**src/rtl/id_ex_pipe_pkg.sv**
```systemverilog
// Shared definitions for the ID/EX pipeline register: default field widths
// and the packed control bundle that a bubble clears in one assignment.
package id_ex_pipe_pkg;

  localparam int DATA_W  = 32;
  localparam int REG_W   = 5;
  localparam int ALUOP_W = 3;

  typedef struct packed {
    logic               reg_write;
    logic               mem_to_reg;
    logic               mem_write;
    logic               mem_read;
    logic               branch;
    logic               alu_src;
    logic               reg_dst;
    logic [ALUOP_W-1:0] alu_op;
  } ctrl_t;

endpackage

```
**src/rtl/id_ex_hazard_unit.sv**
```systemverilog
// Combinational load-use compare: a load in EX whose destination (rt) is
// read by the instruction currently in ID. Writes to $0 never conflict.
module id_ex_hazard_unit #(
  parameter int REG_W = 5
) (
  input  logic             valid,
  input  logic             mem_read,
  input  logic             id_valid,
  input  logic [REG_W-1:0] rt_ex,
  input  logic [REG_W-1:0] rs_id,
  input  logic [REG_W-1:0] rt_id,
  output logic             hazard
);

  assign hazard = valid & mem_read & id_valid & (rt_ex != '0) &
                  ((rt_ex == rs_id) | (rt_ex == rt_id));

endmodule

```
**src/rtl/id_ex_pipe.sv**
```systemverilog
// ID/EX pipeline register with stall, flush, valid bit and a saturating bubble
// counter. Define ID_EX_HAZARD_EN to build in load-use detection.
module id_ex_pipe #(
  parameter int DATA_W  = id_ex_pipe_pkg::DATA_W,
  parameter int REG_W   = id_ex_pipe_pkg::REG_W,
  parameter int ALUOP_W = id_ex_pipe_pkg::ALUOP_W,
  parameter int CNT_W   = 16
) (
  input  logic               clk,
  input  logic               rst,
  input  logic               stall_i,
  input  logic               flush_i,
  input  logic               id_valid_i,
  input  logic               RegWrite,
  input  logic               MemToReg,
  input  logic               MemWrite,
  input  logic               MemRead,
  input  logic               Branch,
  input  logic               ALUSrc,
  input  logic               RegDst,
  input  logic [ALUOP_W-1:0] AluOP,
  input  logic [DATA_W-1:0]  PCResult,
  input  logic [DATA_W-1:0]  Dato1,
  input  logic [DATA_W-1:0]  Dato2,
  input  logic [DATA_W-1:0]  SignExtend,
  input  logic [REG_W-1:0]   Rs,
  input  logic [REG_W-1:0]   Rt,
  input  logic [REG_W-1:0]   Rd,
  input  logic [REG_W-1:0]   Shamt,
  output logic               RegWrite_q,
  output logic               MemToReg_q,
  output logic               MemWrite_q,
  output logic               MemRead_q,
  output logic               Branch_q,
  output logic               ALUSrc_q,
  output logic               RegDst_q,
  output logic [ALUOP_W-1:0] AluOP_q,
  output logic [DATA_W-1:0]  PCResult_q,
  output logic [DATA_W-1:0]  Dato1_q,
  output logic [DATA_W-1:0]  Dato2_q,
  output logic [DATA_W-1:0]  SignExtend_q,
  output logic [REG_W-1:0]   Rs_q,
  output logic [REG_W-1:0]   Rt_q,
  output logic [REG_W-1:0]   Rd_q,
  output logic [REG_W-1:0]   Shamt_q,
  output logic               valid_q,
  output logic               hazard_o,
  output logic [CNT_W-1:0]   bubble_cnt_o
);

  import id_ex_pipe_pkg::*;

  ctrl_t ctrl_d;
  ctrl_t ctrl_q;
  logic  bubble;
  logic  load;

  assign ctrl_d = {RegWrite, MemToReg, MemWrite, MemRead, Branch, ALUSrc, RegDst, AluOP};

`ifdef ID_EX_HAZARD_EN
  logic hazard_raw;

  id_ex_hazard_unit #(
    .REG_W(REG_W)
  ) u_hazard (
    .valid    (valid_q),
    .mem_read (ctrl_q.mem_read),
    .id_valid (id_valid_i),
    .rt_ex    (Rt_q),
    .rs_id    (Rs),
    .rt_id    (Rt),
    .hazard   (hazard_raw)
  );

  assign hazard_o = hazard_raw & ~rst;
`else
  assign hazard_o = 1'b0;
`endif

  // Flush beats stall; a stalled hazard waits and bubbles once the stall lifts.
  assign bubble = flush_i | (~stall_i & hazard_o);
  assign load   = ~flush_i & ~stall_i & ~hazard_o;

  always_ff @(posedge clk or posedge rst) begin
    if (rst) begin
      ctrl_q  <= '0;
      valid_q <= 1'b0;
    end else if (bubble) begin
      ctrl_q  <= '0;
      valid_q <= 1'b0;
    end else if (load) begin
      ctrl_q  <= ctrl_d;
      valid_q <= id_valid_i;
    end
  end

  // Data and address fields only move on a real load; bubbles keep them.
  always_ff @(posedge clk or posedge rst) begin
    if (rst) begin
      PCResult_q   <= '0;
      Dato1_q      <= '0;
      Dato2_q      <= '0;
      SignExtend_q <= '0;
      Rs_q         <= '0;
      Rt_q         <= '0;
      Rd_q         <= '0;
      Shamt_q      <= '0;
    end else if (load) begin
      PCResult_q   <= PCResult;
      Dato1_q      <= Dato1;
      Dato2_q      <= Dato2;
      SignExtend_q <= SignExtend;
      Rs_q         <= Rs;
      Rt_q         <= Rt;
      Rd_q         <= Rd;
      Shamt_q      <= Shamt;
    end
  end

  always_ff @(posedge clk or posedge rst) begin
    if (rst) begin
      bubble_cnt_o <= '0;
    end else if (bubble && (bubble_cnt_o != '1)) begin
      bubble_cnt_o <= bubble_cnt_o + 1'b1;
    end
  end

  assign RegWrite_q = ctrl_q.reg_write;
  assign MemToReg_q = ctrl_q.mem_to_reg;
  assign MemWrite_q = ctrl_q.mem_write;
  assign MemRead_q  = ctrl_q.mem_read;
  assign Branch_q   = ctrl_q.branch;
  assign ALUSrc_q   = ctrl_q.alu_src;
  assign RegDst_q   = ctrl_q.reg_dst;
  assign AluOP_q    = ctrl_q.alu_op;

endmodule

```
**config.mk**
```make
export PLATFORM = ihp-sg13g2
export DESIGN_NAME = id_ex_pipe
export DESIGN_NICKNAME = d
export VERILOG_FILES = /design/src/rtl/id_ex_pipe_pkg.sv /design/src/rtl/id_ex_hazard_unit.sv /design/src/rtl/id_ex_pipe.sv
export SDC_FILE = /design/constraint.sdc
export NUM_CORES = 1
export LEC_CHECK = 0
export BUFFER_PORTS_ARGS = -buffer_cell sg13g2_buf_2
export CORE_MARGIN = 22
export CORE_UTILIZATION = 48
export CTS_CLUSTER_SIZE = 6
export DETAILED_ROUTE_END_ITERATION = 10
export PLACE_DENSITY = 0.87
export SLEW_MARGIN = 40
export SYNTH_ARGS = -nofsm -noshare
export SYNTH_HDL_FRONTEND = slang
export SYNTH_SLANG_ARGS = --single-unit
```
**constraint.sdc**
```tcl
create_clock -name clk -period 5.2 [get_ports clk]
set_input_delay 1.04 -clock clk [delete_from_list [all_inputs] [get_ports clk]]
set_output_delay 1.04 -clock clk [all_outputs]
set_load 0.03 [all_outputs]
```
==> summary.md, run 1 <==
| Metric | Value |
|---|---|
| Status | finished, violations left |
| Failing checks | max-fanout violations |
| N_taps | 0 |
| CP peak stage delay | 0.30 ns |
| Area contributors post-synth | dfrbpq_1 (69%), mux2_1 (22%), buf_2 (1.3%), a21oi_1 (1.2%), nand2_1 (0.99%) |
| Pin count of the biggest net entering global routing | 17 |
| FMAX | 404 MHz |
| Sequential share of the synthesized area | 68.7% |
| Fin worst setup slack | 2.73 ns |
| Die X | 205 µm |
| TritonCTS Buffers | 49 |
| Synth warn | 1 |
| Top cell type's share of synthesized area | 68.7% |
| WHS Path Cells | 2 |
| CTS Hold Buffers Added | 0 |
| Crit-path cells | buf_2 -> nor2_1 -> buf_1 -> buf_1 -> buf_1 -> buf_1 -> mux2_1 |
| TritonRoute pass-1 iters | 4 |
| Vias in the first global route | 5292 |
| Slew margin rel. | 87.4% |
| Post-Syn Area | 12500 µm² |
| Cell taking the most area after synthesis | dfrbpq_1 |
| Crit share post-route | 47.6% |
| Antenna-violating nets left | 0 |
| Worst setup SP type | primary input |
| Via Count | 4857 |
| Root Driver | buf_8 |
| #FFs+latches synth | 175 |
| Initial antenna violation count | 0 |
| Most numerous cell on the critical path | buf_1 |
| Vias per inst | 5.56 |
| Drt total wl | 31.2 mm |
| Max Cap Violations | 0 |
| Total net switching power | 0.000848 W |
| Layout Skew | 0.00431 ns |
| Fin Setup TNS | 0 ns |
| R2r setup slk | 4.13 ns |
| Crit Reg-Reg Startpoint | bubble_cnt_o[9] |
| Most frequent cells in the layout | buf_2 (338), dfrbpq_1 (175), mux2_1 (153) |
| Area grow syn2layout | 38.0% |
| Syn nets | 611 |
| Unrepaired setup endpoints after global routing | false |
| CTS tree | built |
| # clock sinks | 175 |
| Antenna cell count | 0 |
| CTS H-tree lvls | 5 |
| Critical path required time | 5.45 ns |
| Global-route wire length before repair | 44.0 mm |
| Port buffer count | 337 |
| DRC Markers | 0 |
| Total congestion overflow | 0 |
| Max VDD drop | 2640 µV |
| Place WS | 2.40 ns |
| Hold EP | AluOP_q[1] |
| Reg2reg path depth | 4 |
| Final Hold Vio Count | 0 |
| Sequential power share | 52.4% |
| Max-slew violation count | 0 |
| Critical path peak fanout | 8 |
| CP arrival | 2.73 ns |
| Switching Share | 21.0% |
| WS Path Type | primary input to flip-flop |
| Rows | 42 |
| IO Count | 339 |
| Internal | 0.00320 W |
| Gate power share | 14.1% |
| Share of layout cells above drive strength 1 | 44.5% |
| Netlist cell types | 25 |
| Max-fanout violation count | 1 |
| Post-Syn Instances | 448 |
| Hold Path Class | flip-flop to flip-flop |
| Leakage | 679 nW |
| Die Height | 205 µm |
| Placeable Area | 25500 µm² |
| Worst slew pin tran | 0.316 ns |
| Clock power share | 33.5% |
| Post-cts resize count | 0 |
| Routability cong. | 0.628 |
| Die area | 42100 µm² |
| Wirelength per Cell | 35.7 µm |
| Avg Synthesized Cell Area | 27.8 µm² |
| Post-route minimum period | 2.47 ns |
| Crit. End Element | flip-flop |
| GRT Overall Usage | 9.63% |
| Starting density of the core | 48.9% |
| Commonest non-fill, non-tap cell in the layout | buf_2 |
| Hold path startpoint | AluOP_q[1] |
| Nets@finish | 1024 |
| Clock transition at the registers of the reported paths | 0.03 ns |
| DP HPWL | 24.4 mm |
| FF-to-FF End | bubble_cnt_o[4] |
| Pwr dens | 235 nW/µm² |
| Maximum clock path buffer count | 3 |
| Top FF cell, synth | dfrbpq_1 |
| CP max stage cell | buf_1 |
| 1st-iter DRT viols | 260 |
| Worst-Skew Late Latency | 0.37 ns |
| Post-CTS setup buffers | 0 |
| Number of setup violations in the final report | 0 |
==> Yosys cell counts (3+ instances only) <==
cell type  count
nand3_1        5
nand2_1       17
and2_1         6
mux2_1       153
nand2b_1      13
nand4_1        7
buf_4          3
inv_1          3
a21oi_1       16
nor2_1         7
buf_1          5
buf_2         18
nor3_1         4
dfrbpq_1     175
==> layer usage <==
| layer | part of all wire (%) | vias to the layer above | track usage (%) | routed length (µm) |
|---|---|---|---|---|
| Metal5 | 0 | - | 0 | 0 |
| Metal2 | 55 | 2280 | 24.4 | 17100 |
| Metal4 | 0.46 | 0 | 0 | 143 |
| Metal3 | 45 | 27 | 15.2 | 13900 |
| Metal1 | - | 2550 | - | - |
==> layout make-up <==
cell class | instances | area [µm²]
Clock buffer | 49 | 1500
Timing Repair Buffer | 390 | 3440
Tie cell | 1 | 7.26
Fill cell | 1086 | 8310
Clock inverter | 15 | 81.6
Inverter | 3 | 16.3
Multi-Input combinational cell | 241 | 3590
Sequential cell | 175 | 8570
==> power by group through the flow <==
stage               clock network [W]  registers (W)  logic (W)
floorplan                           0        0.00230   0.000164
finish                        0.00135        0.00212   0.000572
detailed placement                  0        0.00213   0.000570
CTS                           0.00137        0.00212   0.000577
global route                  0.00143        0.00214   0.000603
global placement                    0        0.00212   0.000561
==> through the flow <==
step           hold slack [ns]  util, %  area, µm²  instances  power, W
2_1_floorplan            0.364        -      12500        448   0.00247
3_3_place_gp             0.289     61.2      15600        810   0.00269
3_5_place_dp             0.290     61.2      15600        810   0.00270
4_1_cts                  0.298     67.4      17200        874   0.00407
5_1_grt                  0.312     67.4      17200        874   0.00417
6_report                 0.299     67.4      17200        874   0.00405
==> cells by family (layout without fill, tap and decap cells) <==
| group | after synthesis | count (layout) | share of synthesized area, % |
|---|---|---|---|
| other | 1 | 1 | 0.0582 |
| buffers and inverters | 31 | 457 | 2.46 |
| AND/OR/NAND/NOR | 65 | 65 | 4.64 |
| multiplexers | 153 | 153 | 22.3 |
| flip-flops | 175 | 175 | 68.7 |
| AO/OA/AOI/OAI | 19 | 19 | 1.41 |
| XOR/XNOR | 4 | 4 | 0.465 |
==> state kept, by name (all words and copies together), names as in the netlist, 3 cells and up <==
name,flops
Shamt_q,5
SignExtend_q,32
Rt_q,5
Dato1_q,32
bubble_cnt_o,16
Rd_q,5
PCResult_q,32
Rs_q,5
Dato2_q,32
AluOP_q,3
==> critical path, delay by kind of cell <==
kind	cells	cell delay (ns)
buffers and inverters	5	1.19
and+or+nand+nor	1	0.27
muxes	1	0.22
==> worst max path at each step <==
stage / from / end / slack [ns] / cells after the start
2_1_floorplan: rst / ALUSrc_q / 0.98 / 1
3_3_place_gp: flush_i / Rd_q[4] / 2.47 / 8
3_5_place_dp: flush_i / SignExtend_q[0] / 2.40 / 7
4_1_cts: flush_i / Dato1_q[3] / 2.77 / 7
5_1_grt: stall_i / Dato1_q[3] / 2.65 / 7
6_report: stall_i / Dato1_q[1] / 2.73 / 7
Power figures use the tool's default switching activity.
==> run 2: changes to the inputs <==
CORE_UTILIZATION = 43   (was 48)
PLACE_DENSITY = 0.82   (was 0.87)
clock period = 2.2 ns   (was 5.2 ns; I/O delays follow)
==> run 2 against run 1 <==
Compared with the run above:
- the flow still finishes with violations (max-fanout violations)
- cell area up 0.80%
- power is 140% higher
- wire length down 2.9%
- first-iteration DRC count down 39%
- final cell count rose by 1.7%
- clock power up 140%
- core utilization is 6.0 points lower
- critical path type is now flip-flop to primary output
==> summary.md, run 2 (same netlist as run 1, synthesis figures left out) <==
| Metric | Value |
|---|---|
| Initial antenna violation count | 0 (unchanged) |
| Die Height | 214 µm (+4.4%) |
| Vias in the first global route | 5457 (+3.1%) |
| Drt total wl | 30.3 mm (-2.9%) |
| Non-Filler Instances | 889 (+1.7%) |
| Routability cong. | 0.611 (-2.7%) |
| Wirelength per Cell | 34.1 µm (-4.5%) |
| Area grow syn2layout | 39.1% |
| Total congestion overflow | 0 (unchanged) |
| Clock transition at the registers of the reported paths | 0.03 ns (about the same) |
| Hold Path Class | primary input to flip-flop |
| Unrepaired setup endpoints after global routing | false |
| Antenna-violating nets left | 0 (unchanged) |
| # clock sinks | 175 (unchanged) |
| CP delay by family, top | flip-flops |
| Critical path peak fanout | 8 (unchanged) |
| CTS Hold Buffers Added | 0 (unchanged) |
| Failing checks | max-fanout violations |
| Final Hold Vio Count | 0 (unchanged) |
| Post-CTS setup buffers | 0 (unchanged) |
| CP max stage cell | dfrbpq_1 |
| Post-route minimum period | 1.23 ns |
| Metal3 Wirelength | 14.5 mm (+4.1%) |
| 1st-iter DRT viols | 159 (-39%) |
| Metal2 Wirelength | 15.6 mm (-8.7%) |
| CTS H-tree lvls | 5 (unchanged) |
| Leakage | 840 nW (+24%) |
| Max VDD drop | 5520 µV (+110%) |
| Vias per inst | 5.57 (+0.15%) |
| CTS tree | built |
| Slew margin rel. | 89.8% (+2.4 points) |
| DP HPWL | 24.8 mm (+1.7%) |
| TritonRoute pass-1 iters | 4 (unchanged) |
| Status | finished, violations left |
| N_taps | 0 (unchanged) |
| Antenna cell count | 0 (unchanged) |
| Pwr dens | 549 nW/µm² (+130%) |
| Share of layout cells above drive strength 1 | 44.3% (-0.19 points) |
| Post-cts resize count | 0 (unchanged) |
| Placeable Area | 28300 µm² (+11%) |
| GRT Overall Usage | 8.60% (-1.0 points) |
| Dpl cells | 825 (+1.9%) |
| Max-slew violation count | 0 (unchanged) |
| Max-fanout violation count | 1 (unchanged) |
| Die X | 214 µm (+4.4%) |
| Critical path required time | 1.76 ns (-3.69 ns) |
| Via Count | 4948 (+1.9%) |
| FMAX | 816 MHz |
| CP peak stage delay | 0.26 ns (-0.04 ns) |
| TritonCTS Buffers | 49 (unchanged) |
| CP arrival | 0.79 ns (-1.94 ns) |
| Worst setup SP type | flip-flop |
| DRC Markers | 0 (unchanged) |
| Pin count of the biggest net entering global routing | 17 (unchanged) |
| Maximum clock path buffer count | 3 (unchanged) |
| Crit share post-route | 55.7% |
| IO Count | 339 (unchanged) |
| Most frequent cells in the layout | buf_2 (340), dfrbpq_1 (175), mux2_1 (153) |
| Crit-path cells | buf_2 |
| Crit. End Element | primary output |
| Worst path bufs/invs | 1 (-4) |
| WS Path Type | flip-flop to primary output |
| Layout Skew | 0.00257 ns (-0.00174 ns) |
| Worst-Skew Late Latency | 0.37 ns (about the same) |
| Port buffer count | 337 (unchanged) |
| Commonest non-fill, non-tap cell in the layout | buf_2 |
| Root Driver | buf_8 |
| Nets@finish | 1039 (+1.5%) |
| Max Cap Violations | 0 (unchanged) |
| DR WL Metal4 | 159 µm (+11%) |
| Starting density of the core | 44.1% (-4.7 points) |
| Global-route wire length before repair | 43.1 mm (-2.0%) |
| Die area | 45900 µm² (+9.1%) |
| Fin Setup TNS | 0 ns (unchanged) |
| Worst slew pin tran | 0.256 ns (-0.0607 ns) |
| Number of setup violations in the final report | 0 (unchanged) |
| Rows | 44 (+4.8%) |
run 2: cell count changes in the layout (fill, tap and decap cells not counted):
cell	change
buf_4	+1
buf_8	+1
buf_1	+11
buf_2	+2
inv_1	-1
inv_2	+1
run 2: area by class of cell:
| class | count | area, µm² |
|---|---|---|
| fill | 1303 | 10900 |
| timing repair buffer | 405 | 3580 |
| sequential | 175 | 8570 |
| inverter | 3 | 18.1 |
| multi-input combinational | 241 | 3590 |
| clock buffer | 49 | 1500 |
| tie | 1 | 7.26 |
| clock inverter | 15 | 81.6 |
run 2: worst paths after layout:
check                      cells after the start            start  slack, ns                to
setup / recovery                               1  bubble_cnt_o[5]       0.97   bubble_cnt_o[5]
hold / removal                                 2          flush_i       0.24        AluOP_q[1]
setup reg to reg                               4  bubble_cnt_o[5]       1.12  bubble_cnt_o[10]
hold reg to reg                                2       AluOP_q[2]       0.30        AluOP_q[2]
max in group asynchronous                      5              rst       1.19        MemWrite_q
min in group asynchronous                      2              rst       0.34        Dato2_q[3]
run 2: routing by layer:
metal / global-route usage [%] / up-vias / share of wire (%)
Metal5: 0 / - / 0
Metal4: 0 / 0 / 0.53
Metal3: 14.7 / 26 / 48
Metal2: 20.3 / 2341 / 52
Metal1: - / 2581 / -
run 2: power breakdown:
part	switching (W)	internal, W	total [W]
logic	0.000776	0.000573	0.00135
registers	0.000188	0.00481	0.00500
clock network	0.00101	0.00218	0.00318
run 2: stage by stage:
step / worst slack, ns / hold WS (ns) / utilization, % / area [µm²] / total power, W
after CTS: 0.954 / 0.225 / 61.4 / 17400 / 0.00958
final: 0.974 / 0.242 / 61.4 / 17400 / 0.00953
after global placement: 0.648 / 0.287 / 55.8 / 15800 / 0.00637
after detailed placement: 0.624 / 0.291 / 55.8 / 15800 / 0.00639
after floorplan: 0.0393 / 0.364 / - / 12500 / 0.00580
after global routing: 0.909 / 0.211 / 61.4 / 17400 / 0.00983
run 2: worst reg2reg max path: cells and delay by family (launching register included):
family           cells  stage delay, ns
AND/OR/NAND/NOR      3            0.56
flip-flops           1            0.26
XOR/XNOR             1            0.14
==> run 3: changes to the inputs <==
clock period = 1.06 ns   (was 2.2 ns; I/O delays follow)
==> run 3 against run 2 <==
Compared with the run above:
- the flow still finishes with violations (max-fanout violations)
- largest cell class unchanged
- global-route usage is essentially flat
- hold slack lost 0.22 ns
- die area is the same
- register-to-register slack lost 1.1 ns
- core utilization grew 2.2 points
- cell area grew 3.7%
- wire length grew 1.7%
==> summary.md, run 3 (same netlist as run 1, synthesis figures left out) <==
| Metric | Value |
|---|---|
| Status | finished, violations left |
| Failing checks | max-fanout violations |
| Sequential power share | 52.0% (-0.5 points) |
| CTS H-tree lvls | 5 (unchanged) |
| CTS tree | built |
| Total congestion overflow | 0 (unchanged) |
| Critical path required time | 1.30 ns (-0.46 ns) |
| Die X | 214 µm (unchanged) |
| WS Path Type | flip-flop to flip-flop |
| Dpl cell area | 16300 µm² (+3.3%) |
| Most frequent cells in the layout | buf_2 (346), dfrbpq_1 (168), mux2_1 (153) |
| 1st-iter DRT viols | 243 (+53%) |
| Gate power share | 15.0% (+0.9 points) |
| Max Cap Violations | 0 (unchanged) |
| Area grow syn2layout | 44.2% |
| Layout Skew | 0.00362 ns (+0.00105 ns) |
| Dpl cells | 839 (+1.7%) |
| Routability cong. | 0.627 (+2.6%) |
| FF-to-FF End | bubble_cnt_o[2] |
| Antenna-violating nets left | 0 (unchanged) |
| Unrepaired setup endpoints after global routing | true |
| Final Hold Vio Count | 0 (unchanged) |
| Footprint of the multi-input gates | 3600 µm² (+0.30%) |
| Global-route wire length before repair | 43.2 mm (+0.32%) |
| Switching Share | 20.7% (about the same) |
| Die area | 45900 µm² (unchanged) |
| Metal2 Wirelength | 16.7 mm (+6.8%) |
| Reg2reg path depth | 5 (+1) |
| FMAX | 990 MHz |
| Number of setup violations in the final report | 0 (unchanged) |
| CP arrival | 1.25 ns (+0.46 ns) |
| Worst slew pin tran | 0.245 ns (-0.0104 ns) |
| Rows | 44 (unchanged) |
| Max-fanout violation count | 1 (unchanged) |
| Pin count of the biggest net entering global routing | 17 (unchanged) |
| N_taps | 0 (unchanged) |
| Drt total wl | 30.8 mm (+1.7%) |
| Clock power share | 33.1% (-0.3 points) |
| Place WS | -0.0491 ns (-0.673 ns) |
| WHS Path Cells | 3 (+1) |
| Post-route minimum period | 1.01 ns |
| Vias per inst | 5.49 (-1.3%) |
| Total net switching power | 0.00413 W (+110%) |
| Metal3 Wirelength | 13.8 mm (-4.5%) |
| Placeable Area | 28300 µm² (unchanged) |
| R2r setup slk | 0.05 ns (-1.07 ns) |
| Leakage | 818 nW (-2.5%) |
| Port buffer count | 337 (unchanged) |
| Critical path peak fanout | 4 (-4) |
| Crit Reg-Reg Startpoint | bubble_cnt_o[10] |
| Commonest non-fill, non-tap cell in the layout | buf_2 |
| Crit share post-route | 95.3% |
| Antenna cell count | 0 (unchanged) |
| DR WL Metal4 | 274 µm (+72%) |
| Worst-Skew Late Latency | 0.36 ns (about the same) |
| Initial antenna violation count | 0 (unchanged) |
| Maximum clock path buffer count | 3 (unchanged) |
| Share of layout cells above drive strength 1 | 48.5% (+4.2 points) |
| Max-slew violation count | 0 (unchanged) |
| # fillers | 1275 (-2.1%) |
| Slew margin rel. | 90.2% (+0.42 points) |
| Die Height | 214 µm (unchanged) |
| Fin worst setup slack | 0.0494 ns (-0.924 ns) |
| DRC Markers | 0 (unchanged) |
| Root Driver | buf_8 |
| CP startpoint | bubble_cnt_o[10] |
| Starting density of the core | 44.1% (unchanged) |
| IO Count | 339 (unchanged) |
| Pwr dens | 1110 nW/µm² (+100%) |
| TritonCTS Buffers | 49 (unchanged) |
| GRT Overall Usage | 8.63% (+0.034 points) |
| Wirelength per Cell | 34.0 µm (-0.30%) |
| Via Count | 4983 (+0.71%) |
| FF+latch area | 8590 µm² (+0.15%) |
| Vias in the first global route | 5423 (-0.62%) |
| DP HPWL | 25.4 mm (+2.7%) |
| Non-Filler Instances | 907 (+2.0%) |
| Nets@finish | 1057 (+1.7%) |
| Hold Path Class | primary input to flip-flop |
| Crit. End Element | flip-flop |
| # clock sinks | 175 (unchanged) |
| Worst setup SP type | flip-flop |
| CP endpoint | bubble_cnt_o[2] |
| TritonRoute pass-1 iters | 4 (unchanged) |
| Internal | 0.0159 W (+110%) |
| Max VDD drop | 12900 µV (+130%) |
| Hold_ws | 0.0268 ns (-0.216 ns) |
| Clock transition at the registers of the reported paths | 0.03 ns (about the same) |
| Cell area after layout | 18000 µm² (+3.7%) |
## run 3: cell types whose count changed in the layout (fill, tap and decap cells not counted), moves of 2 or more
cell      before  now
buf_1         63   43
buf_16        16   18
buf_2        340  346
buf_4          1   12
buf_8         34   52
dfrbpq_1     175  168
dfrbpq_2       0    7
## run 3: final cells by class
type / count / share of cell area, %
Sequential cell: 175 / 47.7
Timing Repair Buffer: 423 / 23.2
Multi-Input combinational cell: 241 / 20.0
Clock buffer: 49 / 8.36
Clock inverter: 15 / 0.454
Inverter: 3 / 0.161
Tie cell: 1 / 0.0403
## run 3: power by group through the flow
stage | Combinational, W | Sequential [W] | Clock, W
6_report | 0.00300 | 0.0104 | 0.00661
4_1_cts | 0.00300 | 0.0104 | 0.00668
3_3_place_gp | 0.00293 | 0.0104 | 0
3_5_place_dp | 0.00297 | 0.0104 | 0
5_1_grt | 0.00317 | 0.0105 | 0.00701
2_1_floorplan | 0.000804 | 0.0112 | 0
## run 3: worst max-delay path, stage by stage (launching register included)
cell and delay, ns:
dfrbpq_1 0.22, nand4_1 0.10, buf_2 0.12, or4_1 0.22, or2_1 0.14, a21oi_1 0.08
## run 3: stage by stage
step / utilization (%) / power (W) / setup TNS, ns
after floorplan: - / 0.0120 / 0
after global placement: 57.6 / 0.0133 / -1.44
after detailed placement: 57.6 / 0.0134 / -1.57
after CTS: 63.3 / 0.0201 / 0
after global routing: 63.6 / 0.0206 / -0.0495
final: 63.6 / 0.0200 / 0
## run 3: per-layer routing
metal,vias up,global-route usage [%],part of all wire [%]
Metal1,2625,-,-
Metal2,2306,21.4,54
Metal3,50,13.9,45
Metal4,2,0.0880,0.89
Metal5,-,0,0.019
## run 3: worst min path at each step
stage,from,endpoint,slack (ns)
floorplan,AluOP[1],AluOP_q[1],0.32
global placement,AluOP_q[2],AluOP_q[2],0.29
detailed placement,ALUSrc_q,ALUSrc_q,0.29
CTS,ALUSrc,ALUSrc_q,0.007
global route,SignExtend[4],SignExtend_q[4],0.002
finish,ALUSrc,ALUSrc_q,0.03
## run 3: timing repair
| item | in CTS | in global routing |
|---|---|---|
| gates resized for setup | 4 | 15 |
| hold endpoints to repair | 0 | 1 |
| pin swaps | 1 | 7 |
| setup endpoints to repair | 3 | 17 |
| hold buffers | 0 | 1 |
| setup buffers | 0 | 3 |
